<file path="src/rtl/pipeline_pkg.sv">
// Shared pipeline constants: mult/div FSM encoding, default latencies and register-compare helper.
package pipeline_pkg;

  localparam int unsigned REG_W           = 5;
  localparam int unsigned STALL_CNT_W     = 32;
  localparam int unsigned MULT_CYCLES_DEF = 4;
  localparam int unsigned DIV_CYCLES_DEF  = 32;

  localparam logic [0:0] MD_IDLE = 1'b0;
  localparam logic [0:0] MD_BUSY = 1'b1;

  // True when a nonzero destination register feeds the given source register.
  function automatic logic reg_match(input logic [REG_W-1:0] dst, input logic [REG_W-1:0] src);
    return (dst != '0) && (dst == src);
  endfunction

endpackage

</file>
<file path="src/rtl/md_busy_timer.sv">
// HI/LO unit occupancy timer: goes busy for a fixed number of cycles per MULT/DIV start.
module md_busy_timer
  import pipeline_pkg::*;
#(
  parameter int unsigned MULT_CYCLES = MULT_CYCLES_DEF,
  parameter int unsigned DIV_CYCLES  = DIV_CYCLES_DEF
) (
  input  logic clk,
  input  logic reset,
  input  logic start,
  input  logic is_div,
  output logic busy
);

  localparam int unsigned MAX_CYCLES = (DIV_CYCLES > MULT_CYCLES) ? DIV_CYCLES : MULT_CYCLES;
  localparam int unsigned CNT_W      = (MAX_CYCLES > 1) ? $clog2(MAX_CYCLES) : 1;

  logic [0:0]       state_q, state_d;
  logic [CNT_W-1:0] cnt_q, cnt_d;

  always_ff @(posedge clk) begin
    if (reset) begin
      state_q <= MD_IDLE;
      cnt_q   <= '0;
    end else begin
      state_q <= state_d;
      cnt_q   <= cnt_d;
    end
  end

  // A start seen while already busy is ignored; the HI/LO interlock keeps it from happening.
  always_comb begin
    state_d = state_q;
    cnt_d   = cnt_q;
    case (state_q)
      MD_IDLE: begin
        if (start) begin
          state_d = MD_BUSY;
          cnt_d   = is_div ? CNT_W'(DIV_CYCLES - 1) : CNT_W'(MULT_CYCLES - 1);
        end
      end
      MD_BUSY: begin
        if (cnt_q == '0) begin
          state_d = MD_IDLE;
        end else begin
          cnt_d = cnt_q - CNT_W'(1);
        end
      end
      default: begin
        state_d = MD_IDLE;
        cnt_d   = '0;
      end
    endcase
  end

  assign busy = (state_q == MD_BUSY);

endmodule

</file>
<file path="src/rtl/hazard_unit.sv">
// Pipeline hazard detection: load-use, branch-operand and HI/LO interlocks plus stall accounting.
module hazard_unit
  import pipeline_pkg::*;
#(
  parameter int unsigned MULT_CYCLES = MULT_CYCLES_DEF,
  parameter int unsigned DIV_CYCLES  = DIV_CYCLES_DEF
) (
  input  logic                   clk,
  input  logic                   reset,
  input  logic [REG_W-1:0]       IF_ID_RegisterRs,
  input  logic [REG_W-1:0]       IF_ID_RegisterRt,
  input  logic                   IF_ID_UsesRt,
  input  logic                   IF_ID_Branch,
  input  logic                   IF_ID_BranchTaken,
  input  logic                   IF_ID_Jump,
  input  logic                   IF_ID_HiLoUse,
  input  logic                   ID_EX_MemRead,
  input  logic                   ID_EX_RegWrite,
  input  logic [REG_W-1:0]       ID_EX_RegWriteDst,
  input  logic                   ID_EX_MdStart,
  input  logic                   ID_EX_MdIsDiv,
  input  logic                   EX_MEM_MemRead,
  input  logic [REG_W-1:0]       EX_MEM_RegWriteDst,
  output logic                   PC_Write,
  output logic                   IF_ID_Write,
  output logic                   IF_ID_Flush,
  output logic                   ID_EX_Flush,
  output logic                   MdBusy,
  output logic [STALL_CNT_W-1:0] StallCount
);

  logic ex_rs, ex_rt, mem_rs, mem_rt;
  logic lu_hazard, be_hazard, bm_hazard, hl_hazard, stall;

  md_busy_timer #(
    .MULT_CYCLES(MULT_CYCLES),
    .DIV_CYCLES (DIV_CYCLES)
  ) u_md_busy_timer (
    .clk   (clk),
    .reset (reset),
    .start (ID_EX_MdStart),
    .is_div(ID_EX_MdIsDiv),
    .busy  (MdBusy)
  );

  assign ex_rs  = reg_match(ID_EX_RegWriteDst, IF_ID_RegisterRs);
  assign ex_rt  = reg_match(ID_EX_RegWriteDst, IF_ID_RegisterRt) && IF_ID_UsesRt;
  assign mem_rs = reg_match(EX_MEM_RegWriteDst, IF_ID_RegisterRs);
  assign mem_rt = reg_match(EX_MEM_RegWriteDst, IF_ID_RegisterRt) && IF_ID_UsesRt;

  // Jumps only ever source Rs; branches may source both operands.
  assign lu_hazard = ID_EX_MemRead && (ex_rs || ex_rt);
  assign be_hazard = ID_EX_RegWrite &&
                     ((IF_ID_Branch && (ex_rs || ex_rt)) || (IF_ID_Jump && ex_rs));
  assign bm_hazard = IF_ID_Branch && EX_MEM_MemRead && (mem_rs || mem_rt);
  assign hl_hazard = IF_ID_HiLoUse && MdBusy;
  assign stall     = lu_hazard || be_hazard || bm_hazard || hl_hazard;

  assign PC_Write    = !stall;
  assign IF_ID_Write = !stall;
  assign ID_EX_Flush = stall;
  assign IF_ID_Flush = !stall && (IF_ID_Jump || (IF_ID_Branch && IF_ID_BranchTaken));

  always_ff @(posedge clk) begin
    if (reset) begin
      StallCount <= '0;
    end else if (stall) begin
      StallCount <= StallCount + STALL_CNT_W'(1);
    end
  end

endmodule
</file>
<file path="config.mk">
export PLATFORM = ihp-sg13g2
export DESIGN_NAME = hazard_unit
export DESIGN_NICKNAME = d
export VERILOG_FILES = /design/src/rtl/pipeline_pkg.sv /design/src/rtl/md_busy_timer.sv /design/src/rtl/hazard_unit.sv
export SDC_FILE = /design/constraint.sdc
export NUM_CORES = 1
export LEC_CHECK = 0
export BUFFER_PORTS_ARGS = -buffer_cell sg13g2_buf_2
export CAP_MARGIN = 30
export CORE_ASPECT_RATIO = 0.5
export CORE_MARGIN = 35
export CORE_UTILIZATION = 45
export CTS_CLUSTER_DIAMETER = 150
export DETAILED_ROUTE_END_ITERATION = 8
export GPL_TIMING_DRIVEN = 0
export HOLD_SLACK_MARGIN = 0.03
export PLACE_DENSITY = 0.78
export SLEW_MARGIN = 20
export SYNTH_ARGS = -nofsm -noshare
export SYNTH_HDL_FRONTEND = slang
export SYNTH_SLANG_ARGS = --single-unit
export TNS_END_PERCENT = 5
</file>
<file path="constraint.sdc">
create_clock -name clk -period 2 [get_ports clk]
set_input_delay 0.2 -clock clk [delete_from_list [all_inputs] [get_ports clk]]
set_output_delay 0.2 -clock clk [all_outputs]
set_load 0.05 [all_outputs]
</file>
==> results.sh, run 1 <==
export IMPL_rsz0062_at_grt="false"
export IMPL_powerDensity_nw_per_um2=288
export IMPL_grt_max_degree=9
export IMPL_ctsResizeCount=0
export IMPL_place_port_buffers=67
export IMPL_multiInputGateArea_um2=2180
export IMPL_taps=0
export IMPL_ys_ff_latch=38
export IMPL_drt_wl_total_mm=10.3
export IMPL_synth_comb_area_leader="simple AND/OR/NAND/NOR gates"
export IMPL_drv_slew=0
export IMPL_critPathKind="reg -> reg"
export IMPL_period_needed_ns=1.69
export IMPL_drive_gt1_share_pct=22.4
export IMPL_die_x_um=208
export IMPL_gp_congestion=0.538
export IMPL_n_fill_cell=503
export IMPL_p_clk_share_pct=22.0
export IMPL_syn_cell_area_um2=4260
export IMPL_synth_commonest_cells="dfrbpq_1, o21ai_1, nor2_1"
export IMPL_cts_tree="done"
export IMPL_die_height_um=139
export IMPL_fin_worst_skew_ns=0.00607
export IMPL_outcome="finished, final reports clean"
export IMPL_peakVddDrop_mv=2.58
export IMPL_syn2layout_area_growth_pct=26.0
export IMPL_critPathCaptureType="flip-flop"
export IMPL_antenna_cells=0
export IMPL_setup_ws_ns=0.305
export IMPL_min_path_cells=3
export IMPL_drv_fanout=0
export IMPL_tightest_slew_ns=0.265
export IMPL_cts_sinks=38
export IMPL_power_frac_seq_pct=68.1
export IMPL_maxCapViolCount=0
export IMPL_num_rows=17
export IMPL_dp_cells=389
export IMPL_clk_pin_slew_ns=0.04
export IMPL_drt_iter0_markers=168
export IMPL_synthMuxAreaShare_pct=3.41
export IMPL_drc=0
export IMPL_p_leak_nw=235
export IMPL_viasPerCell=5.51
export IMPL_overflow=0
export IMPL_hp_class="in -> reg"
export IMPL_syn_area_per_cell_um2=15.4
export IMPL_power_switching_mw=0.273
export IMPL_synthTopCellsByArea="dfrbpq_1, xor2_1, o21ai_1"
export IMPL_io_pins=69
export IMPL_critPathMaxFanout=8
export IMPL_antenna_found_initial=0
export IMPL_worstPathArrival_ns=1.79
export IMPL_start_kind="flip-flop"
export IMPL_grt_pass1_wl_mm=15.5
export IMPL_dp_slack_ns=0.0724
export IMPL_regArea_um2=1860
export IMPL_layoutNonFillerInstCount=402
export IMPL_pwr_share_comb_pct=9.9
export IMPL_yosysTopAreaCellShare_pct=43.7
export IMPL_postCtsHoldBufs=0
export IMPL_ys_seq_area_share_pct=43.7
export IMPL_postRouteAntennaNets=0
export IMPL_holdWs_ns=0.211
export IMPL_grt_pass1_vias=2241
export IMPL_slew_headroom_pct=89.5
export IMPL_grt_usage_pct=4.74
export IMPL_synth_main_ff_cell="dfrbpq_1"
export IMPL_yosysTopAreaCell="dfrbpq_1"
export IMPL_swShare_pct=17.7
export IMPL_synthXorXnorAreaFrac_pct=9.21
export IMPL_synth_simple_gate_area_share_pct=25.9
export IMPL_synth_compound_gate_area_share_pct=12.6
export IMPL_drt_pass1_iter_count=4
export IMPL_fin_crit_sh_pct=84.7
export IMPL_initial_core_util_pct=48.3
export IMPL_place_area_um2=5200
export IMPL_nets=434
export IMPL_synth_most_common_cell="dfrbpq_1"
export IMPL_p_int_mw=1.27
export IMPL_final_util_pct=60.8
export IMPL_yosysUniqueCellTypes=29
export IMPL_hpwl_mm=8.75
export IMPL_clock_path_buffers=2
export IMPL_setup_viol=0
export IMPL_final_cell_area_um2=5360
export IMPL_clock_root_buffer="buf_4"
export IMPL_htree_levels=3
export IMPL_die_area_um2=28800
export IMPL_fin_tns_setup_ns=0
export IMPL_post_drt_wl_per_cell_um=25.7
export IMPL_cts_buffers_inserted=9
export IMPL_cp_required_ns=2.09
export IMPL_syn_instance_count=276
export IMPL_vias=2215
export IMPL_cts_setup_buffers=0
export IMPL_final_hold_viol_count=0
export IMPL_r2r_cells=11
export IMPL_insertion_delay_ns=0.22
export IMPL_ys_warn_count=1
export IMPL_power_total_mw=1.54
export IMPL_coreArea_um2=8820
export IMPL_fmax_mhz=590
cell families after synthesis:
kind of cell,count (synthesis)
and+or+nand+nor,116
AOI/OAI and AO/OA,58
DFF,38
buffers and inverters,28
xor gates and xnor gates,27
muxes,8
other,1
per-layer routing:
layer	track usage, %	wire length (um)	vias to the layer above
Metal1	-	-	1188
Metal2	12.4	6040	974
Metal3	7.10	4100	47
Metal4	0	168	6
Metal5	0	10	-
cell usage in the layout (no fill, tap or decap):
cell type,synthesis,layout
a21o_1,1,1
a21oi_1,24,24
a22oi_1,3,3
and2_1,3,3
buf_1,6,16
buf_2,1,68
buf_4,5,15
dfrbpq_1,38,38
inv_1,16,18
mux2_1,8,8
nand2_1,14,14
nand2b_1,4,4
nand3_1,9,9
nand3b_1,1,1
nand4_1,3,3
nor2_1,27,27
nor2b_1,12,12
nor3_1,8,8
nor3_2,1,1
nor4_1,8,8
nor4_2,2,2
o21ai_1,30,30
or2_1,6,6
or2_2,1,1
or3_1,14,14
or3_2,3,3
tiehi,1,38
xnor2_1,6,6
xor2_1,21,21
worst paths after layout:
path                  start        endpoint  slack [ns]
min                   reset  StallCount[21]        0.21
max reg2reg   StallCount[5]  StallCount[28]        0.31
max           StallCount[5]  StallCount[28]        0.31
min reg2reg  StallCount[13]  StallCount[13]        0.33
layout make-up:
cell class / instances / share of cell area, %
inverters: 16 / 1.62
tie cells: 38 / 5.14
clock inverters: 2 / 0.203
multi-input cells: 209 / 40.6
flip-flops and latches: 38 / 34.7
repair buffers: 78 / 13.0
clock buffers: 9 / 2.44
plain buffers: 12 / 2.34
registers in the layout, indices dropped and copies added (netlist names):
register and count:
u_md_busy_timer.cnt_q 5, StallCount 32, u_md_busy_timer.busy 1
power groups by stage:
stage	Combinational (mW)	Sequential, mW	Clock (mW)
after floorplan	0.0846	1.07	0
after global placement	0.143	1.06	0
after detailed placement	0.150	1.06	0
after CTS	0.151	1.05	0.350
after global routing	0.166	1.05	0.378
final	0.152	1.05	0.340
critical path, stage by stage (launching register included):
cell and delay [ns]:
dfrbpq_1 0.24, nand4_1 0.12, buf_4 0.12, nor4_2 0.18, nand3_1 0.12, buf_4 0.12, nor3_2 0.09, o21ai_1 0.08
buf_4 0.09, buf_1 0.14, or3_1 0.19, a21oi_1 0.09
(Power assumes the default switching activity.)
==> inputs of run 2 (changes only) <==
Settings changed: ABC_AREA set to 1.
Clock period 2 ns to 1.6 ns, I/O delays scaled along.
==> run 2 against run 1 <==
The run now ends with negative setup slack unresolved. Largest power group unchanged. Register-to-register slack got worse by 0.56 ns. Flip-flop and latch count did not move. Critical path depth rose by 10. Cell count rose by 17%. First-iteration DRC count fell by 36%. Power rose by 33%. Via count rose by 11%. Clock skew rose by 0.0014 ns. Synthesized area fell by 3.9%. Hold slack got worse by 0.056 ns.
==> results.sh, run 2 <==
export IMPL_violations="negative setup slack"
export IMPL_final_hold_viol_count=0
export IMPL_cp_required_ns=1.44
export IMPL_p_leak_nw=205
export IMPL_clock_root_buffer="buf_4"
export IMPL_cts_buffers_inserted=9
export IMPL_peakVddDrop_mv=4.71
export IMPL_antenna_found_initial=0
export IMPL_htree_levels=3
export IMPL_die_height_um=137
export IMPL_critPathKind="in -> out"
export IMPL_fin_crit_sh_pct=118
export IMPL_rrSetupSlack_ns=-0.25
export IMPL_place_port_buffers=68
export IMPL_nets=499
export IMPL_postRouteAntennaNets=0
export IMPL_overflow=0
export IMPL_die_area_um2=28200
export IMPL_critPathMaxFanout=3
export IMPL_multiInputGateArea_um2=2100
export IMPL_drv_slew=0
export IMPL_regMostFlops="StallCount"
export IMPL_min_path_cells=4
export IMPL_hold_path_end="StallCount[19]"
export IMPL_coreArea_um2=8640
export IMPL_power_total_mw=2.05
export IMPL_outcome="finished, violations left"
export IMPL_gp_congestion=0.584
export IMPL_grt_usage_pct=4.96
export IMPL_initial_core_util_pct=47.4
export IMPL_synthTopCellsByArea="dfrbpq_1, nor2_1, nand2_1"
export IMPL_drt_pass1_iter_count=4
export IMPL_largest_register_ffs=32
export IMPL_syn2layout_area_growth_pct=46.8
export IMPL_viasPerCell=5.21
export IMPL_syn_area_per_cell_um2=14.2
export IMPL_num_rows=17
export IMPL_taps=0
export IMPL_regArea_um2=1890
export IMPL_cts_tree="done"
export IMPL_r2r_end="StallCount[24]"
export IMPL_setup_ws_ns=-0.293
export IMPL_synth_main_ff_cell="dfrbpq_1"
export IMPL_io_pins=69
export IMPL_drive_gt1_share_pct=32.3
export IMPL_hp_class="in -> reg"
export IMPL_grt_pass1_wl_mm=16.0
export IMPL_drt_wl_total_mm=11.5
export IMPL_grt_max_degree=9
export IMPL_grt_pass1_vias=2433
export IMPL_ys_warn_count=1
export IMPL_min_delay_start="reset"
export IMPL_post_drt_wl_per_cell_um=24.4
export IMPL_dp_slack_ns=-0.738
export IMPL_drt_iter0_markers=108
export IMPL_clk_pin_slew_ns=0.04
export IMPL_slew_headroom_pct=89.3
export IMPL_start_kind="primary input"
export IMPL_r2r_cells=17
export IMPL_tightest_slew_ns=0.268
export IMPL_r2r_start="StallCount[1]"
export IMPL_cts_sinks=38
export IMPL_synth_most_common_cell="nor2_1"
export IMPL_antenna_cells=0
export IMPL_n_fill_cell=405
export IMPL_final_cell_mix="buf_2, buf_1, tiehi, nor2_1, inv_1"
export IMPL_die_x_um=205
export IMPL_maxCapViolCount=0
export IMPL_insertion_delay_ns=0.22
export IMPL_layout_commonest_cell="buf_2"
export IMPL_drv_fanout=0
export IMPL_synth_commonest_cells="nor2_1, inv_1, dfrbpq_1"
export IMPL_period_needed_ns=1.89
export IMPL_yosysTopAreaCellShare_pct=45.5
export IMPL_yosysTopAreaCell="dfrbpq_1"
export IMPL_setup_viol=17
export IMPL_drc=0
export IMPL_rsz0062_at_grt="true"
export IMPL_worstPathArrival_ns=1.73
export IMPL_powerDensity_nw_per_um2=341
export IMPL_syn_instance_count=289
export IMPL_clock_path_buffers=2
export IMPL_ys_ff_latch=38
export IMPL_vias=2455
export IMPL_yosysUniqueCellTypes=24
export IMPL_ys_seq_area_share_pct=45.5
export IMPL_hpwl_mm=8.34
export IMPL_fmax_mhz=528
export IMPL_syn_cell_area_um2=4090
export IMPL_fin_worst_skew_ns=0.00748
export IMPL_critPathCaptureType="output pin"
run 2: final cells by class:
type	count	share of cell area, %
plain buffers	4	0.483
clock inverters	2	0.181
tie cells	38	4.59
multi-input cells	206	35.0
repair buffers	131	21.9
flip-flops and latches	38	31.4
clock buffers	13	2.66
inverters	39	3.78
run 2: worst max path at each step:
| stage | start | endpoint | slack (ns) |
|---|---|---|---|
| 6_report | ID_EX_RegWriteDst[1] | IF_ID_Flush | -0.29 |
| 5_1_grt | ID_EX_RegWriteDst[1] | StallCount[30] | -0.40 |
| 4_1_cts | StallCount[0] | StallCount[31] | -0.27 |
| 3_5_place_dp | IF_ID_RegisterRt[2] | StallCount[30] | -0.74 |
| 3_3_place_gp | ID_EX_RegWriteDst[2] | StallCount[30] | -0.43 |
| 2_1_floorplan | EX_MEM_RegWriteDst[2] | StallCount[30] | -0.15 |
run 2: report_power, final:
part           internal (mW)  switching (mW)
clock network          0.238           0.224
registers               1.31         0.00947
logic                  0.117           0.149
run 2: timing repair:
action                     4_1_cts  5_1_grt
pin swaps                       24       33
setup buffers                   54        8
setup endpoints to repair       16       23
hold buffers                     0        0
resized for setup               22       46
run 2: critical path, cell delays in order:
cell     delay (ns)
buf_2          0.08
xor2_1         0.14
nor3_2         0.06
nand2_2        0.04
nand2_2        0.05
nand2_2        0.04
nand3_1        0.15
buf_1          0.11
buf_1          0.07
buf_1          0.07
buf_1          0.07
buf_1          0.06
buf_1          0.06
buf_1          0.06
buf_1          0.06
buf_1          0.06
buf_1          0.06
buf_1          0.06
buf_1          0.08
nor2_2         0.08
buf_8          0.10
run 2: logic make-up after synthesis:
group / after synthesis / synth area share, %
AO/OA/AOI/OAI: 30 / 6.70
XOR/XNOR: 23 / 8.16
other: 1 / 0.177
buffers and inverters: 44 / 6.47
flip-flops: 38 / 45.5
AND/OR/NAND/NOR: 153 / 33.0
run 2: routing by layer:
layer   vias to the layer above  global-route usage (%)  wire (um)
Metal5                        -                       0          0
Metal4                        0                   0.196        370
Metal3                       58                    7.81       4850
Metal2                     1105                    12.3       6270
Metal1                     1292                       -          -
run 2: per-stage QoR:
stage / cell area [um^2] / hold slack, ns / std cells / util (%) / setup TNS [ns]
floorplan: 4390 / 0.279 / 326 / - / -0.895
global placement: 5000 / 0.291 / 394 / 57.9 / -3.64
detailed placement: 5050 / 0.300 / 400 / 58.4 / -7.68
CTS: 5690 / 0.140 / 467 / 65.8 / -3.00
global route: 6010 / 0.149 / 471 / 69.5 / -5.34
finish: 6010 / 0.155 / 471 / 69.5 / -2.93
==> inputs of run 3 (changes only) <==
Settings changed: CORE_ASPECT_RATIO 0.5 to 0.9.
==> run 3 against run 2 <==
The run still ends with negative setup slack unresolved. Setup slack better by 0.13 ns. Critical path depth is 4 lower. Count of clock-buffer cells in the layout rose by 1. Sequential power barely moved. Utilization is 5.6 points lower. Power fell by 1.8%. First-iteration DRC count rose by 58%. Clock skew is essentially flat. Hold slack got worse by 0.0078 ns. Register-to-register slack improved by 0.09 ns. Via count is 6.4% lower. Flip-flop and latch count is the same. Critical path type is now in -> reg. Largest cell class unchanged. Highest routed layer unchanged.
==> results.sh, run 3 (synthesis results as in run 2) <==
export IMPL_insertion_delay_ns=0.24
export IMPL_die_x_um=171
export IMPL_syn2layout_area_growth_pct=36.3
export IMPL_fin_tns_setup_ns=-1.36
export IMPL_postRouteAntennaNets=0
export IMPL_p_clk_share_pct=23.6
export IMPL_period_needed_ns=1.76
export IMPL_initial_core_util_pct=46.9
export IMPL_cts_buffers_inserted=9
export IMPL_path_buf_inv=2
export IMPL_taps=0
export IMPL_critPathLaunch="EX_MEM_RegWriteDst[3]"
export IMPL_htree_levels=3
export IMPL_gp_congestion=0.495
export IMPL_coreArea_um2=8720
export IMPL_die_height_um=160
export IMPL_clk_pin_slew_ns=0.05
export IMPL_grt_usage_pct=5.06
export IMPL_drv_fanout=0
export IMPL_dp_cells=400
export IMPL_critPathKind="in -> reg"
export IMPL_p_int_mw=1.64
export IMPL_power_switching_mw=0.375
export IMPL_final_hold_viol_count=0
export IMPL_rrSetupSlack_ns=-0.16
export IMPL_crit_path_max_incr_delay_ns=0.15
export IMPL_r2r_start="StallCount[0]"
export IMPL_final_util_pct=63.9
export IMPL_fin_worst_skew_ns=0.00739
export IMPL_largest_register_ffs=32
export IMPL_setup_ws_ns=-0.160
export IMPL_cts_tree="done"
export IMPL_grt_pass1_vias=2277
export IMPL_overflow=0
export IMPL_cp_cell_sequence="buf_2 -> xor2_1 -> nor2_1 -> nand4_1 -> nand2_2 -> nand2_2 -> nor2b_2 -> buf_2 -> nor3_2 -> nand2_1 -> nor3_2 -> nor2b_2 -> and2_1 -> nand2_2 -> nor3_2 -> o21ai_1 -> nor2b_1"
export IMPL_post_drt_wl_per_cell_um=22.8
export IMPL_holdWs_ns=0.147
export IMPL_cpMaxStageDelayCell="nor2b_2"
export IMPL_vias=2299
export IMPL_io_pins=69
export IMPL_swShare_pct=18.6
export IMPL_drc=0
export IMPL_place_port_buffers=68
export IMPL_maxCapViolCount=0
export IMPL_power_total_mw=2.01
export IMPL_layoutNonFillerInstCount=450
export IMPL_fmax_mhz=568
export IMPL_violations="negative setup slack"
export IMPL_drt_wl_total_mm=10.3
export IMPL_p_leak_nw=227
export IMPL_antenna_found_initial=0
export IMPL_power_frac_seq_pct=65.7
export IMPL_min_delay_start="reset"
export IMPL_final_cell_mix="buf_2, buf_1, nor2_1"
export IMPL_drt_iter0_markers=171
export IMPL_hpwl_mm=7.97
export IMPL_grt_pass1_wl_mm=15.2
export IMPL_hp_class="in -> reg"
export IMPL_nets=477
export IMPL_drive_gt1_share_pct=28.9
export IMPL_setup_viol=13
export IMPL_die_area_um2=27400
export IMPL_clock_root_buffer="buf_4"
export IMPL_worstPathArrival_ns=1.87
export IMPL_cp_required_ns=1.71
export IMPL_drt_pass1_iter_count=4
export IMPL_peakVddDrop_mv=3.12
export IMPL_layout_commonest_cell="buf_2"
export IMPL_grt_max_degree=9
export IMPL_fin_crit_sh_pct=110
export IMPL_critPathCaptureType="flip-flop"
export IMPL_critPathMaxFanout=8
export IMPL_drv_slew=0
export IMPL_slew_headroom_pct=89.2
export IMPL_rsz0062_at_grt="true"
export IMPL_num_rows=23
export IMPL_viasPerCell=5.11
export IMPL_start_kind="primary input"
export IMPL_postCtsHoldBufs=0
export IMPL_antenna_cells=0
export IMPL_crit_family="simple AND/OR/NAND/NOR gates"
export IMPL_tightest_slew_ns=0.272
export IMPL_regMostFlops="StallCount"
export IMPL_cts_sinks=38
export IMPL_powerDensity_nw_per_um2=361
export IMPL_pwr_share_comb_pct=10.7
export IMPL_outcome="finished, violations left"
export IMPL_clock_path_buffers=2
## run 3: cell count changes in the layout (fill, tap and decap cells not counted), moves of 2 or more
cell      previous run  this run
dfrbpq_1            25        27
dfrbpq_2            13        11
nor2_2               3         1
inv_1               33        38
nand2_2             17         9
buf_8               15         1
buf_2               63        75
inv_2                8         3
buf_1               60        42
nand2_1             24        32
nor2_1              38        40
## run 3: layout make-up
cell class                 instances  area, um^2
clock buffer                      14         167
clock inverter                     2        10.9
sequential                        38        1880
inverter                          39         218
buffer                             5        52.6
multi-input combinational        206        2050
fill                             441        3140
timing repair buffer             108         920
tie                               38         276
## run 3: timing repair
action	CTS	global route
pin swaps	16	14
resized for setup	13	14
endpoints found under the setup margin	14	20
gates cloned	0	0
setup buffers	34	2
endpoints found under the hold margin	0	0
## run 3: worst min-delay path, cell delays in order
cell and delay [ns]:
buf_2 0.06, inv_1 0.05, o21ai_1 0.05, a21oi_1 0.03
## run 3: worst paths after layout
kind,depth (start not counted),end
max,17,StallCount[14]
min,4,StallCount[19]
max reg2reg,13,StallCount[31]
min reg2reg,2,u_md_busy_timer.cnt_q[3]
## run 3: stage by stage
| stage | instance area (um^2) | setup WS (ns) |
|---|---|---|
| after floorplan | 4390 | -0.154 |
| after global placement | 5000 | -0.429 |
| after detailed placement | 5050 | -0.484 |
| after CTS | 5520 | -0.180 |
| after global routing | 5580 | -0.311 |
| final | 5580 | -0.160 |
## run 3: metal layers
layer	vias to the layer above	track usage, %	routed length (um)
Metal2	999	14.0	6240
Metal3	57	6.96	3740
Metal4	0	0	303
Metal1	1243	-	-
Metal5	-	0	0
## run 3: power by group through the flow
| stage | clock network [mW] | registers [mW] | logic [mW] |
|---|---|---|---|
| 4_1_cts | 0.480 | 1.32 | 0.210 |
| 3_5_place_dp | 0 | 1.34 | 0.208 |
| 2_1_floorplan | 0 | 1.34 | 0.123 |
| 6_report | 0.476 | 1.32 | 0.215 |
| 3_3_place_gp | 0 | 1.34 | 0.200 |
| 5_1_grt | 0.525 | 1.32 | 0.235 |
